===== config.mk =====
export PLATFORM = ihp-sg13g2
export DESIGN_NAME = turn_ctrl
export DESIGN_NICKNAME = d
export VERILOG_FILES = /design/src/rtl/paper_soccer_pkg.sv /design/src/rtl/dir_decode.sv /design/src/rtl/turn_ctrl.sv
export SDC_FILE = /design/constraint.sdc
export NUM_CORES = 1
export LEC_CHECK = 0
export BUFFER_PORTS_ARGS = -buffer_cell sg13g2_buf_2
export CORE_MARGIN = 17
export CORE_UTILIZATION = 51
export DETAILED_ROUTE_END_ITERATION = 8
export PLACE_DENSITY = 0.78
export SLEW_MARGIN = 20
export SYNTH_ARGS = -nofsm -noshare
export SYNTH_HDL_FRONTEND = slang
export SYNTH_SLANG_ARGS = --single-unit

===== constraint.sdc =====
create_clock -name clk -period 5.3 [get_ports clk]
set_clock_uncertainty 0.1 [all_clocks]
set_input_delay 0.265 -clock clk [delete_from_list [all_inputs] [get_ports clk]]
set_output_delay 0.265 -clock clk [all_outputs]
set_load 0.03 [all_outputs]

===== src/rtl/paper_soccer_pkg.sv =====
// Shared definitions for the paper-soccer turn controller.
//   - direction encoding (dir_e)
//   - FSM state encoding (plain localparams so legacy code can reuse them)
//   - per-direction x/y step tables, indexed by the 3-bit direction code
package paper_soccer_pkg;

    typedef enum logic [2:0] {
        DIR_N  = 3'd0,
        DIR_NE = 3'd1,
        DIR_E  = 3'd2,
        DIR_SE = 3'd3,
        DIR_S  = 3'd4,
        DIR_SW = 3'd5,
        DIR_W  = 3'd6,
        DIR_NW = 3'd7
    } dir_e;

    localparam logic [2:0] S_IDLE   = 3'd0;
    localparam logic [2:0] S_GRANT  = 3'd1;
    localparam logic [2:0] S_WAIT   = 3'd2;
    localparam logic [2:0] S_RD     = 3'd3;
    localparam logic [2:0] S_EVAL   = 3'd4;
    localparam logic [2:0] S_UPDATE = 3'd5;
    localparam logic [2:0] S_OVER   = 3'd6;

    // North is toward y=0, east is toward larger x.
    localparam logic signed [1:0] DX_TAB [0:7] =
        '{2'sd0, 2'sd1, 2'sd1, 2'sd1, 2'sd0, -2'sd1, -2'sd1, -2'sd1};
    localparam logic signed [1:0] DY_TAB [0:7] =
        '{-2'sd1, -2'sd1, 2'sd0, 2'sd1, 2'sd1, 2'sd1, 2'sd0, -2'sd1};

endpackage


===== src/rtl/dir_decode.sv =====
// Combinational direction-to-offset decoder.
// Ports:
//   dir  in  3  direction code (see paper_soccer_pkg::dir_e)
//   dx   out 2  signed x step (-1, 0, +1)
//   dy   out 2  signed y step (-1, 0, +1)
module dir_decode
    import paper_soccer_pkg::*;
(
    input  logic        [2:0] dir,
    output logic signed [1:0] dx,
    output logic signed [1:0] dy
);

    assign dx = DX_TAB[dir];
    assign dy = DY_TAB[dir];

endmodule


===== src/rtl/turn_ctrl.sv =====
// Paper-soccer turn controller: grants turns, validates a move against the
// field bounds, looks up the visited flag of the destination point, marks it,
// and decides bounce / goal / timeout.
// Ports:
//   clk, rst_n                  clock, async active-low reset
//   start                       begin (or restart) a game from IDLE/OVER
//   width_in, length_in         field size latched at start
//   p0_dir/_valid, p1_dir/_valid  planner direction and strobe
//   p0_addr, p1_addr            planner board-memory addresses
//   p0_my_turn, p1_my_turn      one-cycle turn grant
//   mem_addr / mem_data         shared board read port (1-cycle latency)
//   mark_we / mark_addr         set visited flag of a point
//   cur_x, cur_y, color         ball position and player to move
//   illegal, game_over, winner, timeout  status
//
// state    | meaning
// ---------+-----------------------------------------------------------
// IDLE     | after reset, waiting for start
// GRANT    | one-cycle turn pulse to player `color`, timeout counter cleared
// WAIT_DIR | granted player's address on mem_addr, waiting for its dir_valid
// RD       | destination address on mem_addr
// EVAL     | visited flag sampled, ball moved to destination
// UPDATE   | destination marked; goal, bounce or turn change decided
// OVER     | result held until start
module turn_ctrl
    import paper_soccer_pkg::*;
#(
    parameter int TIMEOUT_CYC = 1000000
) (
    input  logic        clk,
    input  logic        rst_n,
    input  logic        start,
    input  logic [7:0]  width_in,
    input  logic [7:0]  length_in,
    input  logic [2:0]  p0_dir,
    input  logic        p0_dir_valid,
    input  logic [2:0]  p1_dir,
    input  logic        p1_dir_valid,
    input  logic [15:0] p0_addr,
    input  logic [15:0] p1_addr,
    output logic        p0_my_turn,
    output logic        p1_my_turn,
    output logic [15:0] mem_addr,
    input  logic [7:0]  mem_data,
    output logic        mark_we,
    output logic [15:0] mark_addr,
    output logic [7:0]  cur_x,
    output logic [7:0]  cur_y,
    output logic        color,
    output logic        illegal,
    output logic        game_over,
    output logic        winner,
    output logic        timeout
);

    localparam int CW = (TIMEOUT_CYC > 1) ? $clog2(TIMEOUT_CYC) : 1;
    localparam logic [CW-1:0] TC_LAST = CW'(TIMEOUT_CYC - 1);

    logic [2:0]    state;
    logic [7:0]    width_r, len_r;
    logic [7:0]    dest_x, dest_y;
    logic          vis_r;
    logic [CW-1:0] cnt;

    logic [2:0]        sel_dir;
    logic              sel_valid;
    logic signed [1:0] dx, dy;
    logic signed [8:0] nx, ny;
    logic              oob;
    logic [6:0]        unused_mem_bits;

    assign unused_mem_bits = mem_data[7:1];

    // Only the player to move is listened to.
    assign sel_dir   = color ? p1_dir : p0_dir;
    assign sel_valid = color ? p1_dir_valid : p0_dir_valid;

    dir_decode u_dir_decode (
        .dir (sel_dir),
        .dx  (dx),
        .dy  (dy)
    );

    // 9-bit signed so that stepping off either edge of an 8-bit field is visible.
    assign nx  = $signed({1'b0, cur_x}) + $signed({{7{dx[1]}}, dx});
    assign ny  = $signed({1'b0, cur_y}) + $signed({{7{dy[1]}}, dy});
    assign oob = nx[8] | ny[8]
               | (nx > $signed({1'b0, width_r}))
               | (ny > $signed({1'b0, len_r}));

    assign p0_my_turn = (state == S_GRANT) && !color;
    assign p1_my_turn = (state == S_GRANT) &&  color;
    assign mark_we    = (state == S_UPDATE);
    assign mark_addr  = (state == S_UPDATE) ? {dest_y, dest_x} : 16'd0;

    always_comb begin
        mem_addr = 16'd0;
        case (state)
            S_WAIT:  mem_addr = color ? p1_addr : p0_addr;
            S_RD:    mem_addr = {dest_y, dest_x};
            default: mem_addr = 16'd0;
        endcase
    end

    always_ff @(posedge clk or negedge rst_n) begin
        if (!rst_n) begin
            state     <= S_IDLE;
            width_r   <= 8'd0;
            len_r     <= 8'd0;
            dest_x    <= 8'd0;
            dest_y    <= 8'd0;
            vis_r     <= 1'b0;
            cnt       <= '0;
            cur_x     <= 8'd0;
            cur_y     <= 8'd0;
            color     <= 1'b0;
            illegal   <= 1'b0;
            game_over <= 1'b0;
            winner    <= 1'b0;
            timeout   <= 1'b0;
        end else begin
            illegal <= 1'b0;
            case (state)
                S_IDLE, S_OVER: begin
                    if (start) begin
                        width_r   <= width_in;
                        len_r     <= length_in;
                        cur_x     <= width_in >> 1;
                        cur_y     <= length_in >> 1;
                        color     <= 1'b0;
                        game_over <= 1'b0;
                        timeout   <= 1'b0;
                        state     <= S_GRANT;
                    end
                end
                S_GRANT: begin
                    cnt   <= '0;
                    state <= S_WAIT;
                end
                S_WAIT: begin
                    // A move on the terminal-count cycle still wins over the timeout.
                    if (sel_valid) begin
                        if (oob) begin
                            illegal <= 1'b1;
                            state   <= S_GRANT;
                        end else begin
                            dest_x <= nx[7:0];
                            dest_y <= ny[7:0];
                            state  <= S_RD;
                        end
                    end else if (cnt == TC_LAST) begin
                        timeout   <= 1'b1;
                        winner    <= ~color;
                        game_over <= 1'b1;
                        state     <= S_OVER;
                    end else begin
                        cnt <= cnt + CW'(1);
                    end
                end
                S_RD: begin
                    state <= S_EVAL;
                end
                S_EVAL: begin
                    vis_r <= mem_data[0];
                    cur_x <= dest_x;
                    cur_y <= dest_y;
                    state <= S_UPDATE;
                end
                S_UPDATE: begin
                    if (dest_y == 8'd0) begin
                        winner    <= 1'b1;
                        game_over <= 1'b1;
                        state     <= S_OVER;
                    end else if (dest_y == len_r) begin
                        winner    <= 1'b0;
                        game_over <= 1'b1;
                        state     <= S_OVER;
                    end else begin
                        // Landing on a visited point earns another move.
                        if (!vis_r) color <= ~color;
                        state <= S_GRANT;
                    end
                end
                default: state <= S_IDLE;
            endcase
        end
    end

endmodule


== Word level (Yosys, flattened, before mapping) ==
Memories as Yosys holds them, arrays and structs flattened.
Index checks and enable logic that the tools add are counted.
Storage, ports and cells
  input port bits: 67
  memories: 2
  register bits after elaboration: 77
  bits in read-only memories: 32
  output and inout port bits: 56
Operators by class
  equality and inequality tests: 17
  multiplexer cells: 42
  bitwise operators: 6
  reduce and logical (&&, ||, !) cells: 21
  add/sub/neg operators: 3
  order comparisons: 3
Memories
  (name not given): depth 8, bits a word 2, rd ports 1, clocked after Yosys merged registers in 0, write ports 0, RTL line dir_decode.sv:14  | assign dx = DX_TAB[dir];
  (name not given): depth 8, bits a word 2, rd ports 1, clocked after Yosys merged registers in 0, write ports 0, RTL line dir_decode.sv:15  | assign dy = DY_TAB[dir];
Operators by type and width (count)
  2-to-1 mux 20 bit: 2
  one-hot mux 20 bit (2 select lines): 1
  2-to-1 mux 16 bit: 2
  one-hot mux 16 bit (2 select lines): 1
  one-hot mux 8 bit (2 select lines): 2
  adder 20 x 1 -> 20 bit (second input constant): 1
  equality test 20 bit (second input constant): 1
  adder 9 x 2 -> 9 bit: 2
  greater-than comparator 9 bit: 2
  2-to-1 mux 3 bit: 6
  one-hot mux 3 bit (6 select lines): 1
  2-to-1 mux 1 bit: 16
  2-to-1 mux 8 bit: 2
  inequality test 2 bit (second input constant): 7
  2-to-1 mux 2 bit: 5
  AND reduction 5 bit: 2
  nonzero test 2 bit: 5
  equality test 3 bit (second input constant): 3
  equality test 8 bit: 1
  logical NOT 8 bit: 1
  AND reduction 4 bit: 2
  equality test 3 x 2 -> 1 bit (second input constant): 2
  one-hot mux 1 bit (2 select lines): 3
  AND reduction 2 bit: 3
  14 further kinds: 19

== Depth between registers and ports, before layout ==
Gate-level depths: netlist of the first run.
  depth after elaboration: 12
  mapped depth: 15

== Modules after synthesis ==
Synthesis of the first run repeated with hierarchy kept, for this count alone.
Unflattened totals
  cells, all modules: 580
  area, all modules: 8916.5 um^2
Modules (own cells, without submodules)
  turn_ctrl: sequential area each 3772.1 um^2, times used 1, area an instance 8863.8 um^2, cells an instance 574
  dir_decode: sequential area each 0.0 um^2, times used 1, area an instance 52.6 um^2, cells an instance 6

== Worst setup path before layout of the first run ==
OpenSTA, ideal clock, no wires.
  path kind: flip-flop to flip-flop
  from: reg color
  to: reg dest_y[2]
  library setup time: 0.119 ns
  data arrival time: 1.896 ns
  path slack: 3.186 ns
  cell stages (with the launch flop): 15
  data required time: 5.081 ns
  path buffers: 4
  cells stage by stage: dfrbpq_1 buf_8 nor3_2 a21o_1 buf_4 mux2_1 nor4_2 a22oi_1 a22oi_1 a21oi_2 nor4_2 nand4_1 buf_4 buf_8 mux2_1
Between the ends
  longest elaborated chain between the ends: 11
Ends and longest elaborated chain
  from (decl): RTL line turn_ctrl.sv:49  | output logic color,
  from (signal assigned): RTL line turn_ctrl.sv:180  | if (!vis_r) color <= ~color;
  2-to-1 mux 3 bit: RTL line turn_ctrl.sv:75  | assign sel_dir = color ? p1_dir : p0_dir;
  inverter 3 -> 4 bit (not written as such): RTL line dir_decode.sv:14, dir_decode.sv:15
  memory read (8 x 2 bit), on equally long branches
  2-to-1 mux 2 bit, on equally long branches (2 in series): RTL line dir_decode.sv:14, dir_decode.sv:15
  adder 9 x 2 -> 9 bit, on equally long branches: RTL line turn_ctrl.sv:85, turn_ctrl.sv:86
  greater-than comparator 9 bit / bitwise OR 1 bit (equally long branches): RTL line turn_ctrl.sv:88, turn_ctrl.sv:87
  bitwise OR 1 bit: RTL line turn_ctrl.sv:88  | | (nx > $signed({1'b0, width_r}))
  bitwise OR 1 bit: RTL line turn_ctrl.sv:89  | | (ny > $signed({1'b0, len_r}));
  inverter 1 bit (no line)
  AND reduction 3 bit (no line)
  to (signal assigned): RTL line turn_ctrl.sv:148  | dest_y <= ny[7:0];
  to (decl): RTL line turn_ctrl.sv:61  | logic [7:0] dest_x, dest_y;
Parallel ways exist; a longest one is shown, timed or not. The select of a mux whose other input is x is not followed.
A chain may end at the register's enable or synchronous reset.

== Worst setup path after layout of the first run ==
  from: reg color
  to: reg dest_y[0]
Same word-level chain as after synthesis.

==> results.sh, run 1 <==
export IMPL_netlist_area_um2=9620
export IMPL_wl_metal4_um=852
export IMPL_drt_first_pass_iters=4
export IMPL_gp_congestion=0.501
export IMPL_rsz0062_at_grt="false"
export IMPL_postCtsSetupRepairBufs=0
export IMPL_nets=857
export IMPL_max_freq_mhz=362
export IMPL_dp_hpwl_um=17000
export IMPL_ys_warn_count=1
export IMPL_root_buffer="buf_4"
export IMPL_clockBufferDepth=2
export IMPL_maxCapViolations=0
export IMPL_grt_max_degree=17
export IMPL_antenna_found_initial=0
export IMPL_syn_nets=727
export IMPL_rows=35
export IMPL_syn_to_final_growth_pct=13.6
export IMPL_cts_tree="built"
export IMPL_yosys_cell_types_count=37
export IMPL_slowest_delay_ns=0.27
export IMPL_numCtsBuffers=17
export IMPL_core_area_um2=18100
export IMPL_violations="max-fanout violations"
export IMPL_die_h_um=171
export IMPL_tightest_slew_ns=0.462
export IMPL_slew_violations=0
export IMPL_io_buffers=115
export IMPL_worstSetupStartpoint="color"
export IMPL_routed_wl_um=21000
export IMPL_fin_crit_ns=2.76
export IMPL_rr_startpoint="color"
export IMPL_start_util_pct=53.2
export IMPL_nFillCells=982
export IMPL_avgViaCountPerCell=6.38
export IMPL_arrival_ns=2.85
export IMPL_grt_pass1_wl_um=32600
export IMPL_synth_area_leader_cell="dfrbpq_1"
export IMPL_place_inst=768
export IMPL_via_count=5047
export IMPL_grtUsageTotal_pct=9.58
export IMPL_tap_cells=0
export IMPL_cp_end_kind="flop"
export IMPL_min_delay_start="length_in[1]"
export IMPL_power_uw=2720
export IMPL_cp_data_required_time_ns=5.39
export IMPL_wl_metal3_um=9120
export IMPL_pin_count=123
export IMPL_slew_headroom_pct=81.6
export IMPL_tns_ns=0
export IMPL_drive_gt1_share_pct=18.5
export IMPL_drv_fanout=1
export IMPL_critical_path_class="flop to flop"
export IMPL_cp_cell_sequence="buf_1 -> mux2_2 -> buf_1 -> nor4_1 -> mux2_1 -> nor4_2 -> a22oi_1 -> a22oi_1 -> a21oi_2 -> nor4_2 -> nand4_1 -> buf_1 -> buf_1 -> o21ai_1"
export IMPL_setup_viol=0
export IMPL_antenna_cells=0
export IMPL_stdcell_count=791
export IMPL_finalHoldViolations=0
export IMPL_antenna_left=0
export IMPL_grt_overflow=0
export IMPL_start_kind="flop"
export IMPL_clkSinkCount=77
export IMPL_postSynthAreaPerCell_um2=14.6
export IMPL_cp_common_cell="buf_1"
export IMPL_synthTopCellsByArea="dfrbpq_1 39%, mux2_1 6.8%, nand2_1 5.7%, o21ai_1 5.7%, a22oi_1 3.7%"
export IMPL_synth_top_area_share_pct=39.2
export IMPL_fin_crit_sh_pct=52.1
export IMPL_synthFlopType="dfrbpq_1"
export IMPL_wl_per_cell_um=26.5
export IMPL_wl_metal2_um=11000
export IMPL_ys_seq_area_share_pct=39.2
export IMPL_die_area_um2=29400
export IMPL_htreeDepth=4
export IMPL_drt_iter0_markers=314
export IMPL_leakage_uw=0.506
export IMPL_die_w_um=171
export IMPL_worstHoldPathType="primary input to flop"
export IMPL_status="finished, violations left"
export IMPL_vdd_ir_drop_max_mv=3.09
export IMPL_clock_latency_ns=0.33
export IMPL_clk_pin_slew_worst_paths_ns=0.03
export IMPL_crit_fanout=8
export IMPL_netlist_instances=660
export IMPL_slowest_stage="nand4_1"
export IMPL_p_per_area_nw_per_um2=249
export IMPL_ys_seq_elements=77
export IMPL_drc=0
export IMPL_grt_pass1_vias=5005
[state kept, by name (all words and copies together) (netlist names), 3 cells and up]
name	cells
state	3
dest_x	8
cur_y	8
width_r	8
cur_x	8
cnt	20
dest_y	8
len_r	8
[worst max-delay path: cells and delay by family, from the launching register on]
family	cells	cell delay (ns)
AND/OR/NAND/NOR	4	0.75
buffers and inverters	4	0.73
multiplexers	2	0.31
flip-flops	1	0.22
AO/OA/AOI/OAI	4	0.51
[what timing repair did]
item                       in CTS  in global routing
resized for setup               0                  0
hold buffers                    1                  2
hold endpoints to repair        1                  2
setup endpoints to repair       0                  0
[layout make-up]
type	count	area [um^2]	share of cell area (%)
clock inverter	3	16.3	0.149
timing repair buffer	169	1460	13.4
multi-input combinational	479	5040	46.1
sequential	77	3770	34.5
inverter	46	250	2.29
clock buffer	17	392	3.59
[metrics by stage]
stage               utilization [%]  setup WS (ns)  instance area [um^2]  hold WS [ns]
finish                         60.4           2.54                 10900        0.0152
global route                   60.4           2.29                 10900       0.00171
CTS                            60.2           2.51                 10900       0.00103
detailed placement             57.9           2.55                 10500         0.174
global placement               57.9           2.60                 10500         0.172
floorplan                         -           3.19                  9620         0.170
[placed cells by master (no fill, tap or decap), types with 10 or more instances in the layout]
cell type,Yosys,routed
o21ai_1,60,60
nor3_1,16,16
buf_8,4,16
nand2_1,75,75
a22oi_1,33,33
buf_1,36,51
nor2_1,37,37
and2_1,35,35
mux2_1,36,36
a21oi_1,19,19
a21o_1,10,10
dfrbpq_1,77,77
buf_2,10,115
or2_1,11,11
xor2_1,22,22
inv_1,46,49
nand3_1,27,27
nor4_1,13,13
a221oi_1,11,11
xnor2_1,19,19
nand4_1,11,11
[worst paths after layout]
| kind | depth (start not counted) | slack (ns) | to |
|---|---|---|---|
| min | 3 | 0.02 | len_r[1] |
| max reg2reg | 14 | 2.54 | dest_y[0] |
| max | 14 | 2.54 | dest_y[0] |
| min reg2reg | 2 | 0.18 | timeout |
| min in group asynchronous | 1 | 0.05 | dest_x[2] |
| max in group asynchronous | 4 | 4.23 | len_r[1] |
[power by group]
group          internal, uW  switching [uW]
sequential             1040             150
combinational           464             675
clock                   229             157
total                  1740             983
[synth_stat cells (all sizes together), types with 22 or more instances]
cell and number:
xor2 22, a22oi 33, nand3 27, o21ai 60
and2 35, a21oi 22, nand2 76, dfrbpq 77
mux2 37, inv 46, nor2 40, buf 58
[routing by layer]
layer   up-vias  part of all wire (%)  global-route usage [%]
Metal1     2577                     -                       -
Metal4        0                   4.1                   0.278
Metal2     2326                    53                    24.5
Metal3      144                    43                    14.7
Metal5        -                     0                       0
[logic make-up after synthesis]
kind of cell              Yosys count  synth area share (%)
AOI/OAI and AO/OA                 136                  14.6
xor gates and xnor gates           41                  6.18
buffers and inverters             104                  8.45
DFF                                77                  39.2
muxes                              37                  7.00
and+or+nand+nor                   265                  24.6
Power figures use the tool's default switching activity.
==> inputs of run 2 (changes only) <==
==> constraint.sdc (replaced) <==
create_clock -name clk -period 2.9 [get_ports clk]
set_clock_uncertainty 0.1 [all_clocks]
set_input_delay 0.145 -clock clk [delete_from_list [all_inputs] [get_ports clk]]
set_output_delay 0.145 -clock clk [all_outputs]
set_load 0.03 [all_outputs]
==> results.sh, run 2 (same netlist as run 1, synthesis figures left out) <==
export IMPL_vdd_ir_drop_max_mv=4.73
export IMPL_drt_iter0_markers=319
export IMPL_layout_commonest_cell="buf_2"
export IMPL_violations="max-fanout violations"
export IMPL_routed_wl_um=21300
export IMPL_status="finished, violations left"
export IMPL_finalHoldViolations=0
export IMPL_antenna_cells=0
export IMPL_io_buffers=115
export IMPL_nets=877
export IMPL_grt_overflow=0
export IMPL_setup_ws_ns=0.248
export IMPL_clk_pin_slew_worst_paths_ns=0.03
export IMPL_cts_tree="built"
export IMPL_rsz0062_at_grt="false"
export IMPL_grtUsageTotal_pct=9.91
export IMPL_mostFrequentLayoutCells="116 x buf_2, 77 x dfrbpq_1, 75 x nand2_1, 60 x o21ai_1, 54 x buf_1"
export IMPL_setup_viol=0
export IMPL_min_delay_start="p1_dir_valid"
export IMPL_root_buffer="buf_4"
export IMPL_power_uw=4990
export IMPL_clockBufferDepth=2
export IMPL_place_inst=772
export IMPL_via_count=5189
export IMPL_clkSinkCount=77
export IMPL_pre_cts_ws_ns=0.354
export IMPL_rr_startpoint="color"
export IMPL_worstHoldPathType="primary input to flop"
export IMPL_holdPathEnd="illegal"
export IMPL_r2r_cells=13
export IMPL_tns_ns=0
export IMPL_numCtsBuffers=17
export IMPL_cp_data_required_time_ns=3.00
export IMPL_grt_pass1_vias=5251
export IMPL_wl_per_cell_um=26.3
export IMPL_largest_reg_flops=20
export IMPL_die_area_um2=29400
export IMPL_htreeDepth=4
export IMPL_regToRegSetupSlack_ns=0.25
export IMPL_tap_cells=0
export IMPL_final_area_um2=11200
export IMPL_fin_crit_sh_pct=91.5
export IMPL_slew_violations=0
export IMPL_drive_gt1_share_pct=18.1
export IMPL_largest_register="cnt"
export IMPL_drc=0
export IMPL_p_per_area_nw_per_um2=445
export IMPL_antenna_found_initial=0
export IMPL_gp_congestion=0.504
export IMPL_leakage_uw=0.491
export IMPL_maxCapViolations=0
export IMPL_critical_path_class="flop to flop"
export IMPL_whs_path_depth=4
export IMPL_drt_first_pass_iters=4
export IMPL_antenna_left=0
export IMPL_grt_max_degree=17
export IMPL_fin_crit_ns=2.65
export IMPL_die_h_um=171
export IMPL_start_kind="flop"
export IMPL_grt_pass1_wl_um=33600
export IMPL_r2r_end="dest_x[4]"
export IMPL_slew_headroom_pct=82.5
export IMPL_drv_fanout=1
export IMPL_avgViaCountPerCell=6.40
export IMPL_crit_fanout=8
export IMPL_pin_count=123
export IMPL_tightest_slew_ns=0.439
export IMPL_syn_to_final_growth_pct=16.6
export IMPL_die_w_um=171
export IMPL_max_freq_mhz=377
export IMPL_start_util_pct=53.2
export IMPL_rows=35
export IMPL_arrival_ns=2.75
export IMPL_stdcell_count=811
export IMPL_placed_area_um2=10500
export IMPL_dp_hpwl_um=16900
export IMPL_core_area_um2=18100
export IMPL_clock_latency_ns=0.33
export IMPL_cp_end_kind="flop"
run 2: cell count changes in the layout (fill, tap and decap cells not counted), sizes merged:
cell,previous run,this run
dlygate4sd3,3,19
buf,183,187
run 2: final cells by class:
class | instances | area [um^2]
Clock buffer | 17 | 392
Clock inverter | 3 | 16.3
Fill cell | 971 | 6870
Inverter | 46 | 250
Multi-Input combinational cell | 479 | 5040
Sequential cell | 77 | 3770
Timing Repair Buffer | 189 | 1750
run 2: worst max-delay path by stage:
stage	from	end	slack [ns]	cells after the start
detailed placement	color	dest_x[4]	0.35	13
global route	color	dest_x[4]	0.13	15
finish	color	dest_x[4]	0.25	13
CTS	color	dest_x[4]	0.32	13
floorplan	color	dest_y[2]	0.79	14
global placement	color	dest_x[1]	0.43	12
run 2: critical path, stage by stage, from the launching register on:
cell	delay, ns
dfrbpq_1	0.26
buf_1	0.16
a21o_1	0.22
mux2_1	0.21
nor4_2	0.22
a22oi_1	0.15
a22oi_1	0.17
a21oi_2	0.10
nor4_2	0.20
nand4_1	0.27
buf_1	0.19
buf_2	0.15
nand2_1	0.06
o21ai_1	0.05
run 2: metal layers:
layer / wire length [um] / vias to the layer above / global-route usage [%]
Metal5: 18 / - / 0
Metal4: 955 / 2 / 0
Metal3: 9200 / 184 / 15.3
Metal2: 11100 / 2377 / 25.4
Metal1: - / 2626 / -
run 2: metrics by stage:
step                hold WS, ns  utilization (%)
finish                    0.128             62.0
global route              0.107             62.0
CTS                      0.0969             62.0
detailed placement        0.193             58.0
global placement          0.181             58.0
floorplan                 0.141                -
run 2: timing repair:
item,4_1_cts,5_1_grt
hold buffers,19,0
hold endpoints to repair,36,0
setup buffers,0,0
resized for setup,0,0
run 2: report_power, final:
group	switching, uW	internal (uW)
registers	271	1910
logic	1240	863
clock network	286	418
==> inputs of run 3 (changes only) <==
--- a/config.mk
+++ b/config.mk
@@ -9,7 +9,7 @@
 export CORE_MARGIN = 17
 export CORE_UTILIZATION = 51
 export DETAILED_ROUTE_END_ITERATION = 8
-export PLACE_DENSITY = 0.78
+export PLACE_DENSITY = 0.81
 export SLEW_MARGIN = 20
 export SYNTH_ARGS = -nofsm -noshare
 export SYNTH_HDL_FRONTEND = slang
==> constraint.sdc (replaced) <==
create_clock -name clk -period 2.4 [get_ports clk]
set_clock_uncertainty 0.1 [all_clocks]
set_input_delay 0.12 -clock clk [delete_from_list [all_inputs] [get_ports clk]]
set_output_delay 0.12 -clock clk [all_outputs]
set_load 0.03 [all_outputs]
==> results.sh, run 3 (same netlist as run 1, synthesis figures left out) <==
export IMPL_clock_latency_ns=0.33
export IMPL_via_count=5372
export IMPL_start_util_pct=53.2
export IMPL_numCtsBuffers=17
export IMPL_top_layer_used="Metal5"
export IMPL_worstHoldPathType="primary input to flop"
export IMPL_wl_metal3_um=9560
export IMPL_slew_violations=0
export IMPL_slew_headroom_pct=83.2
export IMPL_core_area_um2=18100
export IMPL_die_h_um=171
export IMPL_seqCellArea_um2=3780
export IMPL_max_freq_mhz=425
export IMPL_drc=0
export IMPL_antenna_cells=0
export IMPL_crit_fanout=8
export IMPL_r2r_cells=14
export IMPL_r2r_end="dest_y[7]"
export IMPL_p_per_area_nw_per_um2=538
export IMPL_clkSinkCount=77
export IMPL_die_w_um=171
export IMPL_switching_share_pct=36.3
export IMPL_pre_cts_ws_ns=0.0295
export IMPL_maxCapViolations=0
export IMPL_finalHoldViolations=0
export IMPL_sequentialPowerShare_pct=42.7
export IMPL_dp_hpwl_um=17600
export IMPL_layout_commonest_cell="buf_2"
export IMPL_cts_tree="built"
export IMPL_worstSetupStartpoint="color"
export IMPL_wl_per_cell_um=26.9
export IMPL_start_kind="flop"
export IMPL_setup_viol=0
export IMPL_mostFrequentLayoutCells="128 x buf_2, 75 x nand2_1, 75 x dfrbpq_1, 64 x buf_1, 60 x o21ai_1"
export IMPL_grt_pass1_vias=5162
export IMPL_setup_ws_ns=0.0476
export IMPL_htreeDepth=4
export IMPL_setup_worst_path_end="dest_y[7]"
export IMPL_status="finished, violations left"
export IMPL_drt_first_pass_iters=4
export IMPL_regToRegSetupSlack_ns=0.05
export IMPL_critical_path_class="flop to flop"
export IMPL_cp_end_kind="flop"
export IMPL_gp_congestion=0.507
export IMPL_clockBufferDepth=2
export IMPL_tap_cells=0
export IMPL_grt_overflow=0
export IMPL_die_area_um2=29400
export IMPL_clockPowerShare_pct=13.6
export IMPL_timing_hold_ws_ns=0.114
export IMPL_grt_max_degree=17
export IMPL_tns_ns=0
export IMPL_rr_startpoint="color"
export IMPL_io_buffers=115
export IMPL_syn_to_final_growth_pct=19.6
export IMPL_grtUsageTotal_pct=10.2
export IMPL_rsz0062_at_grt="true"
export IMPL_cp_data_required_time_ns=2.51
export IMPL_drv_fanout=1
export IMPL_multi_input_area_um2=5050
export IMPL_clk_pin_slew_worst_paths_ns=0.03
export IMPL_wl_metal4_um=1460
export IMPL_grt_pass1_wl_um=34400
export IMPL_p_sw_uw=2250
export IMPL_drt_iter0_markers=484
export IMPL_p_comb_share_pct=43.7
export IMPL_avgViaCountPerCell=6.42
export IMPL_pin_count=123
export IMPL_fin_crit_sh_pct=98.0
export IMPL_nets=903
export IMPL_arrival_ns=2.46
export IMPL_vdd_ir_drop_max_mv=12.1
export IMPL_largest_register="cnt"
export IMPL_nFillCells=916
export IMPL_fin_crit_ns=2.35
export IMPL_wl_metal2_um=11500
export IMPL_tightest_slew_ns=0.422
export IMPL_leakage_uw=0.486
export IMPL_routed_wl_um=22500
export IMPL_antenna_found_initial=0
export IMPL_rows=35
export IMPL_violations="max-fanout violations"
export IMPL_antenna_left=0
export IMPL_drive_gt1_share_pct=20.0
export IMPL_p_int_uw=3940
export IMPL_largest_reg_flops=20
export IMPL_root_buffer="buf_4"
==> run 3: cell count changes in the layout (fill, tap and decap cells not counted) <==
cell      previous run  this run
a21oi_2              3         4
nor3_1              16        15
buf_1               54        64
dfrbpq_1            77        75
buf_2              116       128
buf_8               16        19
buf_4                1         2
dfrbpq_2             0         2
a21oi_1             19        18
nor3_2               2         3
==> run 3: stage by stage <==
step	util (%)	power [uW]	instances	area, um^2
floorplan	-	4490	660	9620
global placement	58.3	5080	777	10500
detailed placement	58.3	5170	777	10500
CTS	62.3	6070	818	11300
global route	63.6	6550	837	11500
finish	63.6	6190	837	11500
==> run 3: layer usage <==
layer	GRT usage [%]	vias to the layer above
Metal1	-	2675
Metal2	25.9	2445
Metal3	15.6	250
Metal4	0.587	2
Metal5	0	-
==> run 3: worst min-delay path by stage <==
stage | cells after the start | startpoint | end | slack [ns]
2_1_floorplan | 0 | rst_n | cnt[0] | 0.12
3_3_place_gp | 2 | timeout | timeout | 0.18
3_5_place_dp | 2 | timeout | timeout | 0.18
4_1_cts | 4 | p0_dir_valid | illegal | 0.09
5_1_grt | 4 | p1_dir_valid | illegal | 0.12
6_report | 5 | p0_dir[0] | dest_x[0] | 0.11
==> run 3: power groups by stage <==
stage | logic [uW] | clock network (uW) | registers [uW]
after CTS | 2570 | 855 | 2640
after floorplan | 1910 | 0 | 2580
after detailed placement | 2520 | 0 | 2660
after global placement | 2440 | 0 | 2650
after global routing | 2950 | 908 | 2700
final | 2700 | 842 | 2650
==> run 3: critical path: stages (launching register included) <==
cell	delay, ns
dfrbpq_2	0.22
buf_2	0.13
nand3b_1	0.05
o21ai_1	0.17
buf_2	0.16
a21o_1	0.12
nor4_1	0.15
a21oi_1	0.14
a221oi_1	0.20
a221oi_1	0.12
o21ai_1	0.15
nand4_1	0.16
buf_2	0.16
buf_4	0.09
mux2_1	0.12
==> run 3: final cells by class <==
type                       count  area share (%)
inverter                      46            2.18
clock buffer                  17            3.41
multi-input combinational    479            43.9
sequential                    77            32.8
clock inverter                 3           0.142
timing repair buffer         215            17.6
==> run 3: repair_timing <==
item / in CTS / in global routing
hold endpoints to repair: 36 / 0
hold buffers: 19 / 0
pin swaps: 1 / 13
setup buffers: 2 / 19
cloned: 0 / 0
gates resized for setup: 2 / 19
endpoints found under the setup margin: 9 / 17
